### src/rtl/mul_req_scheduler.sv
// Round-robin scheduler sharing one external 32/2x16/4x8 vector multiplier among NUM_REQ requesters.
// Define MUL_SCHED_STATS_EN to add saturating issue/conflict counters.
module mul_req_scheduler #(
  parameter int NUM_REQ     = 4,
  parameter int MUL_LATENCY = 1
) (
  input  logic                  clk,
  input  logic                  rst,
  input  logic [NUM_REQ-1:0]    req_valid,
  output logic [NUM_REQ-1:0]    req_ready,
  input  logic [NUM_REQ*32-1:0] req_a,
  input  logic [NUM_REQ*32-1:0] req_b,
  input  logic [NUM_REQ*2-1:0]  req_precision,
  output logic [NUM_REQ-1:0]    rsp_valid,
  input  logic [NUM_REQ-1:0]    rsp_ready,
  output logic [NUM_REQ*64-1:0] rsp_data,
  output logic [NUM_REQ-1:0]    rsp_err,
  output logic [31:0]           mul_operand_a,
  output logic [31:0]           mul_operand_b,
  output logic [1:0]            mul_precision,
  input  logic [63:0]           mul_result
`ifdef MUL_SCHED_STATS_EN
  ,
  output logic [31:0]           stat_issue_cnt,
  output logic [31:0]           stat_conflict_cnt
`endif
);
  // Handshakes: a request transfers on a clock edge where req_valid[i] && req_ready[i];
  // a response transfers on an edge where rsp_valid[i] && rsp_ready[i]. Valid never waits on ready.
  localparam int TAG_W = $clog2(NUM_REQ);

  logic [NUM_REQ-1:0]    r_pending;
  logic [TAG_W-1:0]      r_ptr;
  logic [NUM_REQ-1:0]    r_rsp_valid;
  logic [NUM_REQ-1:0]    r_rsp_err;
  logic [NUM_REQ*64-1:0] r_rsp_data;
  logic [MUL_LATENCY-1:0] r_pipe_vld;
  logic [TAG_W-1:0]      r_pipe_tag [MUL_LATENCY];

  logic [NUM_REQ-1:0] w_elig;
  logic [NUM_REQ-1:0] w_grant;
  logic [TAG_W-1:0]   w_idx;
  logic [TAG_W-1:0]   w_gnt_idx;
  logic               w_found;
  logic [1:0]         w_gnt_prec;
  logic               w_illegal;
  logic               w_issue;
  logic               w_tail_vld;
  logic [TAG_W-1:0]   w_tail_tag;

  assign w_elig = req_valid & ~r_pending;

  // Search upward from the pointer with wrap; nothing is granted while reset is held.
  always_comb begin
    w_grant   = '0;
    w_gnt_idx = '0;
    w_found   = 1'b0;
    w_idx     = '0;
    for (int k = 0; k < NUM_REQ; k++) begin
      w_idx = TAG_W'((int'(r_ptr) + k) % NUM_REQ);
      if (!w_found && rst && w_elig[w_idx]) begin
        w_found   = 1'b1;
        w_gnt_idx = w_idx;
      end
    end
    if (w_found) w_grant[w_gnt_idx] = 1'b1;
  end

  assign w_gnt_prec = req_precision[2*w_gnt_idx +: 2];
  assign w_illegal  = w_found && (w_gnt_prec == 2'b11);
  assign w_issue    = w_found && !w_illegal;

  assign req_ready     = w_grant;
  assign mul_operand_a = w_issue ? req_a[32*w_gnt_idx +: 32] : '0;
  assign mul_operand_b = w_issue ? req_b[32*w_gnt_idx +: 32] : '0;
  assign mul_precision = w_issue ? w_gnt_prec : 2'b10;

  assign w_tail_vld = r_pipe_vld[MUL_LATENCY-1];
  assign w_tail_tag = r_pipe_tag[MUL_LATENCY-1];

  always_ff @(posedge clk or negedge rst) begin
    if (!rst) begin
      r_pipe_vld <= '0;
      for (int s = 0; s < MUL_LATENCY; s++) r_pipe_tag[s] <= '0;
    end else begin
      r_pipe_vld[0] <= w_issue;
      r_pipe_tag[0] <= w_gnt_idx;
      for (int s = 1; s < MUL_LATENCY; s++) begin
        r_pipe_vld[s] <= r_pipe_vld[s-1];
        r_pipe_tag[s] <= r_pipe_tag[s-1];
      end
    end
  end

  always_ff @(posedge clk or negedge rst) begin
    if (!rst) begin
      r_ptr <= '0;
    end else if (w_found) begin
      r_ptr <= (w_gnt_idx == TAG_W'(NUM_REQ-1)) ? '0 : w_gnt_idx + TAG_W'(1);
    end
  end

  // Pending blocks a second op until the slot drains, so a slot write never meets a full slot.
  always_ff @(posedge clk or negedge rst) begin
    if (!rst) begin
      r_pending   <= '0;
      r_rsp_valid <= '0;
      r_rsp_err   <= '0;
      r_rsp_data  <= '0;
    end else begin
      for (int i = 0; i < NUM_REQ; i++) begin
        if (r_rsp_valid[i] && rsp_ready[i]) begin
          r_rsp_valid[i]          <= 1'b0;
          r_rsp_err[i]            <= 1'b0;
          r_rsp_data[64*i +: 64]  <= '0;
          r_pending[i]            <= 1'b0;
        end
        if (w_tail_vld && (w_tail_tag == TAG_W'(i))) begin
          r_rsp_valid[i]          <= 1'b1;
          r_rsp_err[i]            <= 1'b0;
          r_rsp_data[64*i +: 64]  <= mul_result;
        end
        if (w_illegal && (w_gnt_idx == TAG_W'(i))) begin
          r_rsp_valid[i]          <= 1'b1;
          r_rsp_err[i]            <= 1'b1;
          r_rsp_data[64*i +: 64]  <= '0;
        end
        if (w_grant[i]) r_pending[i] <= 1'b1;
      end
    end
  end

  assign rsp_valid = r_rsp_valid;
  assign rsp_err   = r_rsp_err;
  assign rsp_data  = r_rsp_data;

`ifdef MUL_SCHED_STATS_EN
  logic [31:0] r_issue_cnt;
  logic [31:0] r_conflict_cnt;
  logic        w_conflict;

  assign w_conflict = |(w_elig & (w_elig - NUM_REQ'(1)));

  always_ff @(posedge clk or negedge rst) begin
    if (!rst) begin
      r_issue_cnt    <= '0;
      r_conflict_cnt <= '0;
    end else begin
      if (w_found && (r_issue_cnt != 32'hFFFF_FFFF)) r_issue_cnt <= r_issue_cnt + 32'd1;
      if (w_conflict && (r_conflict_cnt != 32'hFFFF_FFFF)) r_conflict_cnt <= r_conflict_cnt + 32'd1;
    end
  end

  assign stat_issue_cnt    = r_issue_cnt;
  assign stat_conflict_cnt = r_conflict_cnt;
`endif

endmodule
### config.mk
export PLATFORM = ihp-sg13g2
export DESIGN_NAME = mul_req_scheduler
export DESIGN_NICKNAME = d
export VERILOG_FILES = /design/src/rtl/mul_req_scheduler.sv
export SDC_FILE = /design/constraint.sdc
export NUM_CORES = 1
export LEC_CHECK = 0
export BUFFER_PORTS_ARGS = -buffer_cell sg13g2_buf_2
export CAP_MARGIN = 20
export CELL_PAD_IN_SITES_DETAIL_PLACEMENT = 1
export CELL_PAD_IN_SITES_GLOBAL_PLACEMENT = 2
export CORE_MARGIN = 18
export CORE_UTILIZATION = 31
export CTS_CLUSTER_SIZE = 4
export DETAILED_ROUTE_END_ITERATION = 8
export PLACE_DENSITY_LB_ADDON = 0.1
export SLEW_MARGIN = 10
export SYNTH_ARGS = -nofsm -noshare
export SYNTH_HDL_FRONTEND = slang
export SYNTH_SLANG_ARGS = --single-unit
export TNS_END_PERCENT = 30
### constraint.sdc
create_clock -name clk -period 2.3 [get_ports clk]
set_clock_uncertainty 0.15 [all_clocks]
set_input_delay 0 -clock clk [delete_from_list [all_inputs] [get_ports clk]]
set_output_delay 0 -clock clk [all_outputs]
set_load 0.05 [all_outputs]
### ihp-sg13g2_excerpts/config.mk
# Some lines of ihp-sg13g2/config.mk
# A value set with ?= is a default, which the design's own settings replace.
export DONT_USE_CELLS += \
sg13g2_lgcp_1 \
sg13g2_sighold \
sg13g2_slgcp_1 \
sg13g2_dfrbp_2
export CORE_MARGIN ?= 17.5
export PLACE_DENSITY ?= 0.65
export MIN_ROUTING_LAYER    ?= Metal2
export MAX_ROUTING_LAYER    ?= Metal5
### ihp-sg13g2_excerpts/tech.lef
# Some lines of ihp-sg13g2/lef/sg13g2_tech.lef
LAYER Metal2
  TYPE ROUTING ;
  DIRECTION VERTICAL ;
  PITCH 0.48 ;
  WIDTH 0.20 ;
END Metal2
LAYER Metal3
  TYPE ROUTING ;
  DIRECTION HORIZONTAL ;
  PITCH 0.42 ;
  WIDTH 0.20 ;
END Metal3
LAYER Metal4
  TYPE ROUTING ;
  DIRECTION VERTICAL ;
  PITCH 0.48 ;
  WIDTH 0.20 ;
END Metal4
LAYER Metal5
  TYPE ROUTING ;
  DIRECTION HORIZONTAL ;
  PITCH 0.42 ;
  WIDTH 0.20 ;
END Metal5
# Some lines of ihp-sg13g2/lef/sg13g2_stdcell.lef
SITE CoreSite
  CLASS CORE ;
  SIZE 0.48 BY 3.78 ;
END CoreSite
### ihp-sg13g2_excerpts/setRC.tcl
# Some lines of ihp-sg13g2/setRC.tcl
# Resistance in kohm and capacitance in pF, per um of wire. Final timing uses extracted values instead.
set_layer_rc -layer Metal2 -resistance 2.53519E-03 -capacitance 1.69121E-04
set_layer_rc -layer Metal3 -resistance 1.54329E-03 -capacitance 1.82832E-04
set_layer_rc -layer Metal4 -resistance 6.31424E-04 -capacitance 1.66454E-04
set_layer_rc -layer Metal5 -resistance 6.84051E-04 -capacitance 8.57431E-05
set_wire_rc -signal -resistance 2.07259E-03 -capacitance 1.73072E-04
set_wire_rc -clock -resistance 2.48603E-03 -capacitance 1.44812E-04
### ihp-sg13g2_excerpts/cells.lib
/* An excerpt, not the whole library; the values are those that the flow read. It holds, for a
   selection of cell families, the type with the most total area after synthesis of the first run.
   Some cells of the worst setup path after synthesis of the first run are included. Delay tables
   are given for some arcs of that path, cut to the rows and columns near its slews and loads. The
   other tables are samples, cut to their first index points. Other cells, attributes and tables are
   omitted. */
/* ihp-sg13g2/lib/sg13g2_stdcell_typ_1p20V_25C.lib */
library (sg13g2_stdcell_typ_1p20V_25C) {
  delay_model : table_lookup;
  capacitive_load_unit (1,pf);
  leakage_power_unit : "1pW";
  time_unit : "1ns";
  voltage_unit : "1V";
  nom_temperature : 25;
  nom_voltage : 1.2;
  operating_conditions (sg13g2_stdcell_typ_1p20V_25C) {
    process : 1;
    temperature : 25;
    voltage : 1.2;
  }
  power_lut_template (POWER_7x7ds1) {
    variable_1 : input_transition_time;
    variable_2 : total_output_net_capacitance;
  }
  lu_table_template (TIMING_DELAY_7x7ds1) {
    variable_1 : input_net_transition;
    variable_2 : total_output_net_capacitance;
  }
  power_lut_template (passive_POWER_7x1ds1) {
    variable_1 : input_transition_time;
  }
  cell (sg13g2_a22oi_1) {
    area : 10.8486;
    cell_leakage_power : 138.865;
    pin (Y) {
      direction : "output";
      function : "!((A1*A2)+(B1*B2))";
      internal_power () {
        related_pin : "B2";
        rise_power (POWER_7x7ds1) {
          index_1 ("0.0186, 0.0966");
          index_2 ("0.001, 0.0234, 0.039");
          values ( \
            "0.00281697, 0.00308297, 0.00307013", \
            "0.0025287, 0.00283682, 0.00290259" \
          );
        }
      }
    }
    pin (A1) {
      direction : "input";
      capacitance : 0.00310361;
    }
    pin (A2) {
      direction : "input";
      capacitance : 0.00309569;
    }
    pin (B1) {
      direction : "input";
      capacitance : 0.00303787;
    }
    pin (B2) {
      direction : "input";
      capacitance : 0.00301539;
    }
  }
  cell (sg13g2_and3_1) {
    area : 12.7008;
    pin (X) {
      direction : "output";
      function : "(A*B*C)";
      timing () {
        related_pin : "B";
        timing_sense : positive_unate;
        timing_type : combinational;
        cell_rise (TIMING_DELAY_7x7ds1) {
          index_1 ("0.6408, 1.263");
          index_2 ("0.001, 0.0234");
          values ( \
            "0.234867, 0.322889", \
            "0.300565, 0.402416" \
          );
        }
      }
    }
    pin (A) {
      direction : "input";
      capacitance : 0.00253572;
    }
    pin (B) {
      direction : "input";
      capacitance : 0.00251441;
    }
    pin (C) {
      direction : "input";
      capacitance : 0.00252248;
    }
  }
  cell (sg13g2_buf_16) {
    area : 45.36;
    pin (X) {
      direction : "output";
      function : "A";
      timing () {
        related_pin : "A";
        timing_sense : positive_unate;
        timing_type : combinational;
        cell_rise (TIMING_DELAY_7x7ds1) {
          index_1 ("0.0186, 0.0966");
          index_2 ("0.001, 0.3744");
          values ( \
            "0.0559696, 0.129942", \
            "0.09361, 0.168776" \
          );
        }
      }
    }
    pin (A) {
      direction : "input";
      capacitance : 0.0170499;
    }
  }
  cell (sg13g2_dfrbpq_1) {
    area : 48.9888;
    cell_leakage_power : 510.516;
    pin (Q) {
      direction : "output";
      function : "IQ";
      timing () {
        related_pin : "CLK";
        timing_sense : non_unate;
        timing_type : rising_edge;
        cell_fall (TIMING_DELAY_7x7ds1) {
          index_1 ("0.0186, 0.0966");
          index_2 ("0.001, 0.0234");
          values ( \
            "0.154285, 0.209118", \
            "0.191894, 0.246853" \
          );
        }
      }
    }
    pin (CLK) {
      direction : "input";
      capacitance : 0.00276968;
      internal_power () {
        rise_power (passive_POWER_7x1ds1) {
          index_1 ("0.0186, 0.0966, 0.174");
          values ( \
            "0.0110468, 0.0106605, 0.0106869" \
          );
        }
      }
    }
    pin (D) {
      direction : "input";
      capacitance : 0.00141962;
    }
    pin (RESET_B) {
      direction : "input";
      capacitance : 0.00508666;
    }
    ff (IQ,IQN) {
      clear : "RESET_B'";
      clocked_on : "CLK";
      next_state : "D";
    }
  }
  cell (sg13g2_inv_2) {
    area : 7.2576;
    pin (Y) {
      direction : "output";
      function : "!(A)";
      timing () {
        related_pin : "A";
        timing_sense : negative_unate;
        timing_type : combinational;
        cell_fall (TIMING_DELAY_7x7ds1) {
          index_1 ("0.0186, 0.0966");
          index_2 ("0.001, 0.0468, 0.078");
          values ( \
            "0.0173028, 0.0716669, 0.106156", \
            "0.0342181, 0.117249, 0.15504" \
          );
        }
      }
    }
    pin (A) {
      direction : "input";
      capacitance : 0.00567488;
    }
  }
  cell (sg13g2_mux4_1) {
    area : 38.1024;
    cell_leakage_power : 464.975;
    pin (X) {
      direction : "output";
      function : "(A0*(!S0*!S1))+(A1*(S0*!S1))+(A2*(!S0*S1))+(A3*(S0*S1))";
    }
    pin (A0) {
      direction : "input";
      capacitance : 0.0027824;
    }
    pin (A1) {
      direction : "input";
      capacitance : 0.00275974;
    }
    pin (A2) {
      direction : "input";
      capacitance : 0.00278105;
    }
    pin (A3) {
      direction : "input";
      capacitance : 0.00284281;
    }
    pin (S0) {
      direction : "input";
      capacitance : 0.00824878;
    }
    pin (S1) {
      direction : "input";
      capacitance : 0.00501805;
    }
  }
  cell (sg13g2_nand2b_1) {
    area : 9.072;
    pin (Y) {
      direction : "output";
      function : "!(!A_N*B)";
      timing () {
        related_pin : "A_N";
        timing_sense : positive_unate;
        timing_type : combinational;
        cell_fall (TIMING_DELAY_7x7ds1) {
          index_1 ("0.0186, 0.0966");
          index_2 ("0.001, 0.0234, 0.039");
          values ( \
            "0.0626503, 0.158686, 0.222765", \
            "0.0948581, 0.191487, 0.25572" \
          );
        }
      }
    }
    pin (A_N) {
      direction : "input";
      capacitance : 0.00224218;
    }
    pin (B) {
      direction : "input";
      capacitance : 0.00302537;
    }
  }
  cell (sg13g2_nor2_1) {
    area : 7.2576;
    cell_leakage_power : 82.9235;
    pin (Y) {
      direction : "output";
      function : "!(A+B)";
    }
    pin (A) {
      direction : "input";
      capacitance : 0.00304068;
    }
    pin (B) {
      direction : "input";
      capacitance : 0.00291906;
    }
  }
  cell (sg13g2_nor2_2) {
    area : 10.8864;
    pin (Y) {
      direction : "output";
      function : "!(A+B)";
      timing () {
        related_pin : "A";
        timing_sense : negative_unate;
        timing_type : combinational;
        cell_fall (TIMING_DELAY_7x7ds1) {
          index_1 ("0.0186, 0.0966, 0.174");
          index_2 ("0.001, 0.0234, 0.039");
          values ( \
            "0.0236448, 0.0508169, 0.0683908", \
            "0.0488899, 0.091966, 0.11369", \
            "0.0630889, 0.119788, 0.147083" \
          );
        }
      }
    }
    pin (A) {
      direction : "input";
      capacitance : 0.00580332;
    }
    pin (B) {
      direction : "input";
      capacitance : 0.00560432;
    }
  }
  cell (sg13g2_o21ai_1) {
    area : 9.072;
    pin (Y) {
      direction : "output";
      function : "!((A1+A2)*B1)";
      timing () {
        related_pin : "A2";
        timing_sense : negative_unate;
        timing_type : combinational;
        cell_rise (TIMING_DELAY_7x7ds1) {
          index_1 ("0.0186, 0.0966");
          index_2 ("0.001, 0.0234");
          values ( \
            "0.0584838, 0.216364", \
            "0.0878974, 0.251992" \
          );
        }
      }
    }
    pin (A1) {
      direction : "input";
      capacitance : 0.00337155;
    }
    pin (A2) {
      direction : "input";
      capacitance : 0.0033406;
    }
    pin (B1) {
      direction : "input";
      capacitance : 0.00320963;
    }
  }
}
After elaboration in Yosys (flattened, before gate mapping)

Cells that the tools add are included.

Flip-flop bits (word level): 273
Input bits: 338
Output and inout bits: 334
Word-level logic and storage cells: 136

Add/sub/neg operators: 4
$lt $le $gt $ge: 6
Eq/ne operators: 7
Shift-type cells: 3
Multiplexer cells: 59
Bitwise operators: 2
Reduce and logical (&&, ||, !) cells: 36

Operators with widths:

| operator                                                          | count |
|---|---|
| two-way mux 64 bit                                                | 12 |
| variable part select 128 x 8 -> 32 bit                            | 2 |
| two-way mux 32 bit                                                | 2 |
| two-way mux 1 bit                                                 | 33 |
| logical AND 1 bit                                                 | 22 |
| < comparator 2 x 3 -> 1 bit, second input constant                | 5 |
| two-way mux 2 bit                                                 | 6 |
| nonzero test 3 bit                                                | 4 |
| == test 2 bit, second input constant                              | 5 |
| binary-select mux 1 bit (select 2 bit)                            | 4 |
| nonzero test 2 bit                                                | 4 |
| variable part select 8 x 4 -> 2 bit                               | 1 |
| adder 2 x 1 -> 2 bit, second input constant                       | 2 |
| adder 2 bit, second input constant                                | 2 |
| AND 4 bit                                                         | 1 |
| == test 2 x 1 -> 1 bit, second input constant                     | 2 |
| zero test 1 bit                                                   | 4 |
| zero test 2 bit                                                   | 2 |
| two-way mux 4 bit                                                 | 1 |
| inverter 4 bit                                                    | 1 |
| demux 1 bit (select 2 bit)                                        | 1 |
| greater-or-equal comparator 2 x 1 -> 1 bit, second input constant | 1 |

Longest topological paths before layout

Gate-level depths: netlist of the first run.

Depth in word-level cells: 24
Mapped depth: 12

Least setup slack after synthesis of the first run

No wires, ideal clock.

Path type: register to register
Start point: register r_pending[0]
End point: register r_rsp_data[23] (netlist: rsp_data[23])
Arrival: 1.751 ns
Required time: 2.030 ns
Setup slack: 0.280 ns
Cell stages (with the launch flop): 13
Buffers on the path: 4
Clock period less this slack: 2.020 ns
Cell sequence: dfrbpq_1 > nand2b_1 > o21ai_1 > nand2_1 > nand3_1 > buf_4 > inv_2 > nor3_1 > and3_1 > buf_4 > buf_16 > buf_16 > nor2_2

Cells in the longest elaborated chain, start to end: 23
Elaborated cells on any way between the ends: 35
Those cells by class: 1 x eq/ne; 1 x shift; 17 x mux; 2 x bitwise; 14 x reduce/logical

Ends and longest elaborated chain:

| what                                                                      | line | text |
|---|---|---|
| start, declared                                                           | 32   | `logic [NUM_REQ-1:0] r_pending;` |
| start signal, assigned                                                    | 106  | `r_pending <= '0;` |
| start signal, assigned by index                                           | 116  | `r_pending[i] <= 1'b0;` |
| start signal, assigned by index                                           | 128  | `if (w_grant[i]) r_pending[i] <= 1'b1;` |
| inverter 4 bit *                                                          | 51   | `assign w_elig = req_valid & ~r_pending;` |
| AND 4 bit *                                                               | 51   |  |
| binary-select mux 1 bit (select 2 bit)                                    | 61   | `if (!w_found && rst && w_elig[w_idx]) begin` |
| two-way mux 1 bit (implied by the code)                                   | 61   |  |
| logical AND 1 bit                                                         | 61   |  |
| two-way mux 1 bit                                                         | 61   |  |
| zero test 1 bit                                                           | 61   |  |
| logical AND 1 bit (2 in series)                                           | 61   |  |
| [5 not listed]                                                            | -    |  |
| zero test 1 bit                                                           | 61   |  |
| logical AND 1 bit (2 in series)                                           | 61   |  |
| two-way mux 2 bit                                                         | 61   |  |
| variable part select 8 x 4 -> 2 bit                                       | 69   | `assign w_gnt_prec = req_precision[2*w_gnt_idx +: 2];` |
| == test 2 bit                                                             | 70   | `assign w_illegal = w_found && (w_gnt_prec == 2'b11);` |
| logical AND 1 bit                                                         | 70   |  |
| logical AND 1 bit *                                                       | 123  | `if (w_illegal && (w_gnt_idx == TAG_W'(i))) begin` |
| nonzero test 3 bit (no line) / two-way mux 64 bit (equally long branches) | -    |  |
| end signal, assigned by index                                             | 121  | `r_rsp_data[64*i +: 64] <= mul_result;` |
| end, declared                                                             | 36   | `logic [NUM_REQ*64-1:0] r_rsp_data;` |

Every way passes the cells marked *; elsewhere a longest branch is shown, timed or not. The select of a mux whose other input is x is not followed.
A chain may end at the register's enable or synchronous reset.

Worst setup path after layout of the first run

Start point: register r_pending[1]
End point: register r_rsp_data[145] (netlist: rsp_data[145])

Same word-level chain as after synthesis.

Cells and area after synthesis of the first run, for the excerpt's cell types

Instances and area:

| cell                          | count | total area (µm²) |
|---|---|---|
| dfrbpq_1                      | 273   | 13373.9 |
| a22oi_1                       | 256   | 2777.2 |
| mux4_1                        | 66    | 2514.8 |
| nor2_1                        | 181   | 1313.6 |
| nor2_2                        | 80    | 870.9 |
| buf_16                        | 10    | 453.6 |
| and3_1                        | 5     | 63.5 |
| o21ai_1                       | 3     | 27.2 |
| nand2b_1                      | 2     | 18.1 |
| inv_2                         | 1     | 7.3 |
| types not in the excerpt (22) | 226   | 2286.1 |
| total                         | 1103  | 23706.3 |

Cell delays on the worst setup path before layout of the first run

No wires, ideal clock.

Path type: register to register
Launch clock arrival: 0.0000 ns

Arc by arc:

| cell     | pins     | edges        | slew at the input (ns) | fanout | output load (pF) | cell delay (ns) | output arrival (ns) |
|---|---|---|---|---|---|---|---|
| dfrbpq_1 | CLK to Q | rise to fall | 0.0000                 | 4      | 0.0100           | 0.1673          | 0.1673 |
| nand2b_1 | A_N to Y | fall to fall | 0.0402                 | 4      | 0.0118           | 0.1179          | 0.2852 |
| o21ai_1  | A2 to Y  | fall to rise | 0.0812                 | 1      | 0.0031           | 0.0973          | 0.3825 |
| nand2_1  | B to Y   | rise to fall | 0.0761                 | 1      | 0.0029           | 0.0619          | 0.4444 |
| nand3_1  | B to Y   | fall to rise | 0.0354                 | 1      | 0.0039           | 0.0440          | 0.4884 |
| buf_4    | A to X   | rise to rise | 0.0396                 | 4      | 0.0216           | 0.0990          | 0.5874 |
| inv_2    | A to Y   | rise to fall | 0.0395                 | 5      | 0.0221           | 0.0504          | 0.6378 |
| nor3_1   | A to Y   | fall to rise | 0.0424                 | 3      | 0.0552           | 0.5628          | 1.2006 |
| and3_1   | B to X   | rise to rise | 0.7072                 | 1      | 0.0039           | 0.2533          | 1.4539 |
| buf_4    | A to X   | rise to rise | 0.0522                 | 3      | 0.0250           | 0.1086          | 1.5625 |
| buf_16   | A to X   | rise to rise | 0.0431                 | 10     | 0.0867           | 0.0849          | 1.6474 |
| buf_16   | A to X   | rise to rise | 0.0363                 | 10     | 0.0576           | 0.0757          | 1.7231 |
| nor2_2   | A to Y   | rise to fall | 0.0290                 | 1      | 0.0014           | 0.0276          | 1.7507 |

Arrival: 1.7507 ns
Required time: 2.0303 ns
Setup slack: 0.2796 ns

==> reports/results.txt, run 1 <==
Sequential area share after synthesis: 0.564
Max_cap viols: 0
Crit path DAT: 2.28 ns
Final Cycle Share: 0.932
Area contributors post-synth: dfrbpq_1, a22oi_1, mux4_1
# rows: 72
Required time worst endpoint: 2.44 ns
Instance area after placement: 0.0299 mm²
Tmin final: 2.14 ns
Most common cell after layout, fill and taps aside: buf_2
Clock Sinks: 273
Synth Register Bits: 273
Vias in the first global route: 14100
Detailed-route wire length per cell: 46.9 µm
Die Area: 0.0977 mm²
Mapped Cells: 1103
Hold Path End: r_pipe_vld$_DFF_PN0_
Nets: 2401
Worst-skew pair later-pin latency: 0.41 ns
Tap Count: 0
Max H-tree Level: 4
Crit path launch type: flip-flop
Max VDD drop: 8.95 mV
RR Startpoint: r_pending[1]$_DFFE_PN0P_
DRT antenna net count: 0
Post-synthesis cell area: 0.0237 mm²
Slew Limit Fails: 0
Leakage: 2600 nW
Die width: 313 µm
RSZ-0062 raised after global routing: true
Achievable frequency: 0.467 GHz
Tightest Pin Transition: 0.455 ns
Final Setup Violations: 0
Max-fanout violation count: 1
Layout cell share with drive strength beyond 1: 0.448
Placed cells: 1872
Starting Density: 0.316
Total gr overflow: 0
Die Height: 313 µm
CTS Root Cell: buf_8
Fin cells: 2074
CP max FO: 7
CTS Buffer Depth: 3
Worst r2r path cells: 10
# port buffers: 671
WHS Path Cells: 6
First-pass GRT wire length: 132000 µm
RePlAce Congestion: 0.662
Synth top area share: 0.564
Crit Reg-Reg Endpoint: rsp_data[145]$_DFFE_PN0P_
CTS buffer count: 86
Final Cell Area: 0.0365 mm²
Detailed-route via count: 13100
Area of the core: 0.0751 mm²
PD cells: 751 mW/mm²
Routed vias/inst: 6.30
Hold WC Path Type: in2reg
FF-to-FF setup slack: 0.16 ns
Hpwl dp: 80200 µm
Failing checks: max-fanout violations
Initial antenna violation count: 0
Syn Nets: 1441
Largest net degree at the start of global routing: 17
Slew HR: 0.819
Status: finished, violations left
Syn Area/Cell: 21.5 µm²
Final Hold Fails: 0
Yosys warnings: 1
CTS tree: built
DRT Pass-1 Iters: 4
I/O pins: 672
Yosys cell types: 32
Final WL: 97200 µm
Most frequent cells in the layout: buf_2, dfrbpq_1, a22oi_1
CP Capture Type: flip-flop
Inserted Diodes: 0
Hold Path Origin: req_precision[5]
CP Class: reg2reg
Leading area contributor after synthesis: dfrbpq_1
Initial drt markers: 646
CTS clock-pin slew for the worst setup and hold paths: 0.02 ns
Area Growth Syn to Fin: 53.7%
GR Util All Layers: 0.125
DRC viols: 0
==> Yosys cell counts, drive strengths merged <==
library cell,instances
and3,5
nor2,261
or2,1
or3,5
a21o,7
mux4,66
inv,7
nor3,2
nor2b,12
a22oi,256
nand3,3
a221oi,1
nand4,2
and2,66
buf,113
nand3b,3
dfrbpq,273
nand2b,4
a21oi,5
o21ai,3
nand2,8
==> final cells by class <==
type | count | area, µm²
fill | 4769 | 38700
sequential | 273 | 13400
timing repair buffer | 985 | 9900
multi-input combinational | 710 | 8740
clock buffer | 97 | 4380
inverter | 7 | 45.4
clock inverter | 2 | 12.7
==> registers in the layout, indices dropped and copies added (netlist names) <==
| signal | cells |
|---|---|
| rsp_data | 256 |
| r_pending | 4 |
| rsp_err | 4 |
| rsp_valid | 4 |
| r_pipe_tag | 2 |
| r_ptr | 2 |
| r_pipe_vld | 1 |
==> cell families after synthesis <==
group	share of synthesized area
DFF	0.564
buffers and inverters	0.0680
AOI/OAI and AO/OA	0.125
muxes	0.106
and+or+nand+nor	0.137
==> worst max-delay path, stage by stage (launching register included) <==
cell	delay [ns]
dfrbpq_1	0.17
nand2b_2	0.14
and2_1	0.09
a221oi_1	0.18
nand2_2	0.14
mux4_1	0.25
buf_1	0.10
and3_2	0.21
buf_4	0.17
nor2_1	0.05
dlygate4sd3_1	0.37
==> how the worst max path moves through the flow <==
stage	startpoint	endpoint	slack, ns	depth (start not counted)
global placement	r_pending[1]$_DFFE_PN0P_	rsp_data[1]$_DFFE_PN0P_	0.31	9
detailed placement	r_pending[1]$_DFFE_PN0P_	rsp_data[1]$_DFFE_PN0P_	0.25	9
floorplan	r_pending[0]$_DFFE_PN0P_	rsp_data[23]$_DFFE_PN0P_	0.28	12
finish	r_pending[1]$_DFFE_PN0P_	rsp_data[145]$_DFFE_PN0P_	0.16	10
global route	r_pending[2]$_DFFE_PN0P_	mul_operand_a[26]	-0.04	12
CTS	r_pending[0]$_DFFE_PN0P_	mul_operand_b[29]	0.0004	11
==> through the flow <==
step	power, mW	setup slack [ns]	util	setup TNS [ns]	hold WS, ns
finish	27.4	0.157	0.485	0	0.0416
detailed placement	18.8	0.250	0.398	0	0.0854
floorplan	15.6	0.280	-	0	-0.0530
global placement	18.7	0.305	0.398	0	0.0774
global route	28.3	-0.0424	0.485	-0.849	0.00452
CTS	27.2	0.000396	0.478	0	0.00279
==> metal layers <==
layer / up-vias / global-route usage / wire, µm / part of all wire
Metal1: 6279 / - / - / -
Metal2: 6589 / 0.292 / 48900 / 0.50
Metal3: 205 / 0.213 / 46400 / 0.48
Metal4: 0 / 0.00161 / 1790 / 0.018
Metal5: - / 0 / 0 / 0
==> report_power, final <==
| part | internal [mW] | total (mW) | switching [mW] |
|---|---|---|---|
| Clock | 6.07 | 8.20 | 2.13 |
| Combinational | 3.27 | 9.44 | 6.17 |
| Sequential | 8.97 | 9.73 | 0.753 |
| Total | 18.3 | 27.4 | 9.06 |
==> repair_timing <==
action                                  in CTS  in global routing
gates cloned                                 0                  0
endpoints found under the setup margin      62                 80
resized for setup                           22                 96
pin swaps                                    1                  4
hold buffers                                93                  0
hold endpoints to repair                   275                  0
setup buffers                                3                  7
Note: power is estimated with default switching activity, not from simulation.
==> run 2, diff against run 1 <==
--- a/config.mk
+++ b/config.mk
@@ -10,7 +10,8 @@
 export CELL_PAD_IN_SITES_DETAIL_PLACEMENT = 1
 export CELL_PAD_IN_SITES_GLOBAL_PLACEMENT = 2
 export CORE_MARGIN = 18
-export CORE_UTILIZATION = 31
+export CORE_UTILIZATION = 29
+export CTS_BUF_LIST = sg13g2_buf_2 sg13g2_buf_4 sg13g2_buf_8
 export CTS_CLUSTER_SIZE = 4
 export DETAILED_ROUTE_END_ITERATION = 8
 export PLACE_DENSITY_LB_ADDON = 0.1
==> constraint.sdc (replaced) <==
create_clock -name clk -period 1.9 [get_ports clk]
set_clock_uncertainty 0.15 [all_clocks]
set_input_delay 0 -clock clk [delete_from_list [all_inputs] [get_ports clk]]
set_output_delay 0 -clock clk [all_outputs]
set_load 0.05 [all_outputs]
==> reports/results.txt, run 2 (synthesis gave the netlist of run 1 again) <==
Hpwl dp: 81300 µm (+1.3%)
Instance area after placement: 0.0304 mm² (+1.8%)
Status: finished, violations left
Total design power: 29.8 mW (+8.8%)
Final Cycle Share: 1.10
CTS clock-pin slew for the worst setup and hold paths: 0.03 ns (about the same)
Final Hold Fails: 0 (unchanged)
Max VDD drop: 15.6 mV (+74%)
# port buffers: 671 (unchanged)
Area of the core: 0.0810 mm² (+7.8%)
Initial antenna violation count: 0 (unchanged)
Crit path DAT: 1.93 ns (-0.35 ns)
Final Cell Area: 0.0361 mm² (-0.93%)
Hold Path End: r_ptr[0]$_DFFE_PN0P_
Largest net degree at the start of global routing: 17 (unchanged)
Die Area: 0.104 mm² (+6.1%)
Fin cells: 2097 (+1.1%)
Final Setup Violations: 64 (+64)
RSZ-0062 raised after global routing: true
CTS Buffer Depth: 3 (unchanged)
CP Capture Type: output pin
Metal2 global-route usage: 0.282 (-0.00953)
Hold Path Origin: req_valid[2]
Final WL: 98400 µm (+1.2%)
Worst r2r path cells: 12 (+2)
CTS tree: built
GR Util Metal4: 0.0000411 (-0.00157)
Hold WC Path Type: in2reg
Slew HR: 0.872 (+0.0534)
Starting Density: 0.293 (-0.0228)
Crit Reg-Reg Endpoint: rsp_data[10]$_DFFE_PN0P_
Slew Limit Fails: 0 (unchanged)
TNS Setup: -8.25 ns (-8.25 ns)
GR peak layer: Metal2
Worst-skew pair later-pin latency: 0.35 ns (-0.06 ns)
Tap Count: 0 (unchanged)
Area Growth Syn to Fin: 52.3%
DRT Pass-1 Iters: 5 (+1)
Detailed-route wire length per cell: 46.9 µm (+0.13%)
Inserted Diodes: 0 (unchanged)
Routed vias/inst: 6.22 (-1.3%)
Max_cap viols: 0 (unchanged)
WHS Path Cells: 6 (unchanged)
Die width: 322 µm (+3.0%)
RePlAce Congestion: 0.606 (-8.4%)
Required time worst endpoint: 1.75 ns (-0.69 ns)
Clock Sinks: 273 (unchanged)
PD cells: 824 mW/mm² (+9.8%)
Max reg flops: 256 (unchanged)
Vias in the first global route: 14200 (+0.89%)
CTS buffer count: 86 (unchanged)
# rows: 75 (+4.2%)
Most common cell after layout, fill and taps aside: buf_2
CP Class: reg2out
Achievable frequency: 0.480 GHz
Max H-tree Level: 4 (unchanged)
Nets: 2424 (+0.96%)
Total gr overflow: 0 (unchanged)
DRT antenna net count: 0 (unchanged)
Min setup slack post-route: -0.182 ns (-0.339 ns)
Leakage: 2980 nW (+14%)
Metal3 Use GR: 0.201 (-0.0121)
Die Height: 322 µm (+3.0%)
Initial drt markers: 725 (+12%)
Max-fanout violation count: 1 (unchanged)
Tightest Pin Transition: 0.321 ns (-0.134 ns)
CTS Root Cell: buf_8
First-pass GRT wire length: 134000 µm (+0.82%)
Tmin final: 2.08 ns
RR Startpoint: r_pending[1]$_DFFE_PN0P_
Placed cells: 1883 (+0.59%)
CP max FO: 8 (+1)
GR Util All Layers: 0.119 (-0.00579)
Detailed-route via count: 13000 (-0.21%)
Crit path launch type: flip-flop
Layout cell share with drive strength beyond 1: 0.469 (+0.0208)
DRC viols: 0 (unchanged)
I/O pins: 672 (unchanged)
Failing checks: max-fanout violations, negative setup slack
Most frequent cells in the layout: buf_2, dfrbpq_1, a22oi_1
FF-to-FF setup slack: 0.02 ns (-0.14 ns)
## run 2: worst max path at each step
stage          cells after the start  slack (ns)                startpoint                   endpoint
2_1_floorplan                     10        0.07  r_pending[1]$_DFFE_PN0P_  rsp_data[215]$_DFFE_PN0P_
3_3_place_gp                      10        0.04  r_pending[1]$_DFFE_PN0P_  rsp_data[119]$_DFFE_PN0P_
3_5_place_dp                      10       0.007  r_pending[1]$_DFFE_PN0P_  rsp_data[119]$_DFFE_PN0P_
4_1_cts                           12       -0.14  r_pending[0]$_DFFE_PN0P_          mul_operand_b[17]
5_1_grt                           13       -0.38  r_pending[1]$_DFFE_PN0P_          mul_operand_b[13]
6_report                          13       -0.18  r_pending[1]$_DFFE_PN0P_          mul_operand_b[17]
## run 2: per-stage QoR
step	worst slack [ns]	hold slack, ns	utilization
3_3_place_gp	0.0390	0.0818	0.376
4_1_cts	-0.135	0.0571	0.437
5_1_grt	-0.380	0.0421	0.446
2_1_floorplan	0.0685	-0.0530	-
6_report	-0.182	0.0599	0.446
3_5_place_dp	0.00678	0.0838	0.376
## run 2: final cells by class
class	instances	area (µm²)
Clock buffer	97	2290
Clock inverter	2	12.7
Fill cell	5290	44800
Inverter	7	45.4
Multi-Input combinational cell	710	8790
Sequential cell	273	13400
Timing Repair Buffer	1008	11600
## run 2: per-layer routing
| layer | wire (µm) | share of wire |
|---|---|---|
| Metal3 | 46200 | 0.47 |
| Metal5 | 7 | 0.000071 |
| Metal4 | 1440 | 0.015 |
| Metal2 | 50700 | 0.52 |
## run 2: what timing repair did
item / in CTS / in global routing
resized for setup: 172 / 79
pin swaps: 6 / 26
gates cloned: 0 / 0
endpoints found under the setup margin: 69 / 339
hold buffers: 83 / 0
endpoints found under the hold margin: 280 / 0
setup buffers: 16 / 16
## run 2: power by group
group	switching, mW	internal (mW)
clock	1.94	3.73
sequential	0.909	10.9
combinational	7.67	4.66
total	10.5	19.2
## run 2: critical path, cell delays in order, from the launching register on
cell and delay (ns):
dfrbpq_1 0.17, nand2b_2 0.14, buf_1 0.09, o21ai_1 0.04
nand2_1 0.08, nand3_1 0.08, buf_2 0.11, mux4_1 0.25
a21oi_2 0.14, buf_8 0.13, buf_16 0.08, buf_16 0.07
and2_1 0.11, buf_8 0.10
==> run 3, diff against run 2 <==
--- a/config.mk
+++ b/config.mk
@@ -12,9 +12,11 @@
 export CORE_MARGIN = 18
 export CORE_UTILIZATION = 29
 export CTS_BUF_LIST = sg13g2_buf_2 sg13g2_buf_4 sg13g2_buf_8
+export CTS_CLUSTER_DIAMETER = 80
 export CTS_CLUSTER_SIZE = 4
 export DETAILED_ROUTE_END_ITERATION = 8
-export PLACE_DENSITY_LB_ADDON = 0.1
+export PLACE_DENSITY = 0.91
+export REMOVE_ABC_BUFFERS = 1
 export SLEW_MARGIN = 10
 export SYNTH_ARGS = -nofsm -noshare
 export SYNTH_HDL_FRONTEND = slang
==> reports/results.txt, run 3 (synthesis gave the netlist of run 1 again) <==
Status: finished, violations left
Failing checks: max-fanout violations, negative setup slack
Required time worst endpoint: 1.75 ns (about the same)
Starting Density: 0.293 (unchanged)
Slew HR: 0.867 (-0.00512)
Max reg flops: 256 (unchanged)
Die width: 322 µm (unchanged)
Layout cell share with drive strength beyond 1: 0.474 (+0.00502)
Hpwl dp: 75400 µm (-7.2%)
# rows: 75 (unchanged)
Final Core Density: 0.447 (+0.000852)
Total gr overflow: 0 (unchanged)
PD cells: 833 mW/mm² (+1.1%)
CP Capture Type: output pin
Most frequent cell on the critical path: buf_8
Hold WC Path Type: in2async
Metal3 WL: 40400 µm (-13%)
# fillers: 5285 (-0.095%)
Leakage: 2960 nW (-0.73%)
Slowest stage delay, CP: 0.24 ns (about the same)
Crit path DAT: 1.90 ns (-0.03 ns)
Min setup slack post-route: -0.154 ns (+0.0284 ns)
Crit path launch type: flip-flop
CP max FO: 8 (unchanged)
Die Area: 0.104 mm² (unchanged)
RePlAce Congestion: 0.736 (+21%)
# port buffers: 671 (unchanged)
Worst-skew pair later-pin latency: 0.35 ns (about the same)
Metal2 WL: 53500 µm (+5.6%)
Final Cycle Share: 1.08 (-0.0149)
Buf/Inv on CP: 5 (-1)
Die Height: 322 µm (unchanged)
RSZ-0062 raised after global routing: true
Crit-path slowest cell: mux4_1
CP top delay family: buffers and inverters
CP Class: reg2out
CTS buffer count: 86 (unchanged)
Multi-input logic area: 0.00879 mm² (about the same)
I/O pins: 672 (unchanged)
Area Growth Syn to Fin: 52.6%
Largest net degree at the start of global routing: 17 (unchanged)
Final WL: 98500 µm (+0.17%)
CTS Root Cell: buf_8
First-pass GRT wire length: 133000 µm (-0.61%)
Initial antenna violation count: 1 (+1)
Max H-tree Level: 4 (unchanged)
CTS Buffer Depth: 3 (unchanged)
FF-to-FF setup slack: 0.08 ns (+0.06 ns)
Tmin final: 2.05 ns (-0.0284 ns)
Cell Chain, Critical Path: nand3b_1, a21oi_2, o21ai_1, nand3_1, buf_2, mux4_1, a21oi_2, buf_8, buf_2, buf_8, and2_1, buf_8
Area of the core: 0.0810 mm² (unchanged)
Routed vias/inst: 6.64 (+6.7%)
TNS Setup: -7.83 ns (+0.425 ns)
Fin cells: 2098 (+0.048%)
DRT antenna net count: 0 (unchanged)
Tightest Pin Transition: 0.334 ns (+0.0128 ns)
Max-fanout violation count: 1 (unchanged)
Total design power: 30.2 mW (+1.3%)
Slew Limit Fails: 0 (unchanged)
Tap Count: 0 (unchanged)
DRC viols: 0 (unchanged)
Reg area: 0.0134 mm² (unchanged)
Final Hold Fails: 0 (unchanged)
Final Setup Violations: 64 (unchanged)
Nets: 2424 (unchanged)
Detailed-route via count: 13900 (+6.8%)
Initial drt markers: 1014 (+40%)
CTS tree: built
Most frequent cells in the layout: buf_2, dfrbpq_1, a22oi_1
CTS clock-pin slew for the worst setup and hold paths: 0.02 ns (about the same)
Worst hold slack: 0.00184 ns (-0.0580 ns)
Vias in the first global route: 14100 (-0.69%)
Max VDD drop: 13.6 mV (-13%)
Max_cap viols: 0 (unchanged)
Clock Sinks: 273 (unchanged)
Metal4 Wirelength: 4530 µm (+210%)
Achievable frequency: 0.487 GHz (+1.4%)
DRT Pass-1 Iters: 4 (-1)
Placed cells: 1893 (+0.53%)
Detailed-route wire length per cell: 47.0 µm (+0.12%)
Most common cell after layout, fill and taps aside: buf_2
Inserted Diodes: 0 (unchanged)
GR Util All Layers: 0.116 (-0.00282)
-- run 3: path summary, 6_finish.rpt --
kind / depth (start not counted) / startpoint / end
max reg2reg: 12 / r_pending[1]$_DFFE_PN0P_ / rsp_data[242]$_DFFE_PN0P_
min in group clk: 6 / rst / r_pending[3]$_DFFE_PN0P_
min reg2reg: 2 / rsp_data[84]$_DFFE_PN0P_ / rsp_data[84]$_DFFE_PN0P_
min: 2 / rst / rsp_data[89]$_DFFE_PN0P_
max: 12 / r_ptr[1]$_DFFE_PN0P_ / mul_operand_a[26]
max in group asynchronous: 7 / rst / rsp_data[5]$_DFFE_PN0P_
-- run 3: cell type report --
class,instances,share of cell area
flip-flops and latches,273,0.370
repair buffers,1008,0.323
multi-input cells,710,0.243
clock buffers,97,0.0632
inverters,7,0.00125
clock inverters,3,0.000451
-- run 3: report_power, final --
group / internal, mW / switching [mW]
Combinational: 4.80 / 7.82
Sequential: 10.9 / 0.996
Clock: 3.73 / 1.95
Total: 19.4 / 10.8
-- run 3: through the flow --
step	area, µm²	setup WS (ns)
final	36200	-0.154
after global routing	36200	-0.326
after CTS	35300	-0.166
after detailed placement	30500	0.0249
after global placement	30500	0.0855
after floorplan	22100	-1.70
-- run 3: worst register-to-register path: cells and delay by family, from the launching register on --
| kind | cells | stage delay (ns) |
|---|---|---|
| AO/OA/AOI/OAI | 1 | 0.16 |
| buffers and inverters | 5 | 0.51 |
| flip-flops | 1 | 0.18 |
| AND/OR/NAND/NOR | 6 | 0.70 |
-- run 3: timing repair --
item,CTS,global route
resized for setup,166,102
hold buffers,81,0
pin swaps,7,9
endpoints found under the hold margin,281,0
setup endpoints to repair,65,272
setup buffers,8,19
-- run 3: layer usage --
layer,global-route usage,up-vias,part of all wire
Metal2,0.300,7028,0.54
Metal4,0.00510,12,0.046
Metal3,0.173,557,0.41
Metal1,-,6336,-
Metal5,0,-,0.0010
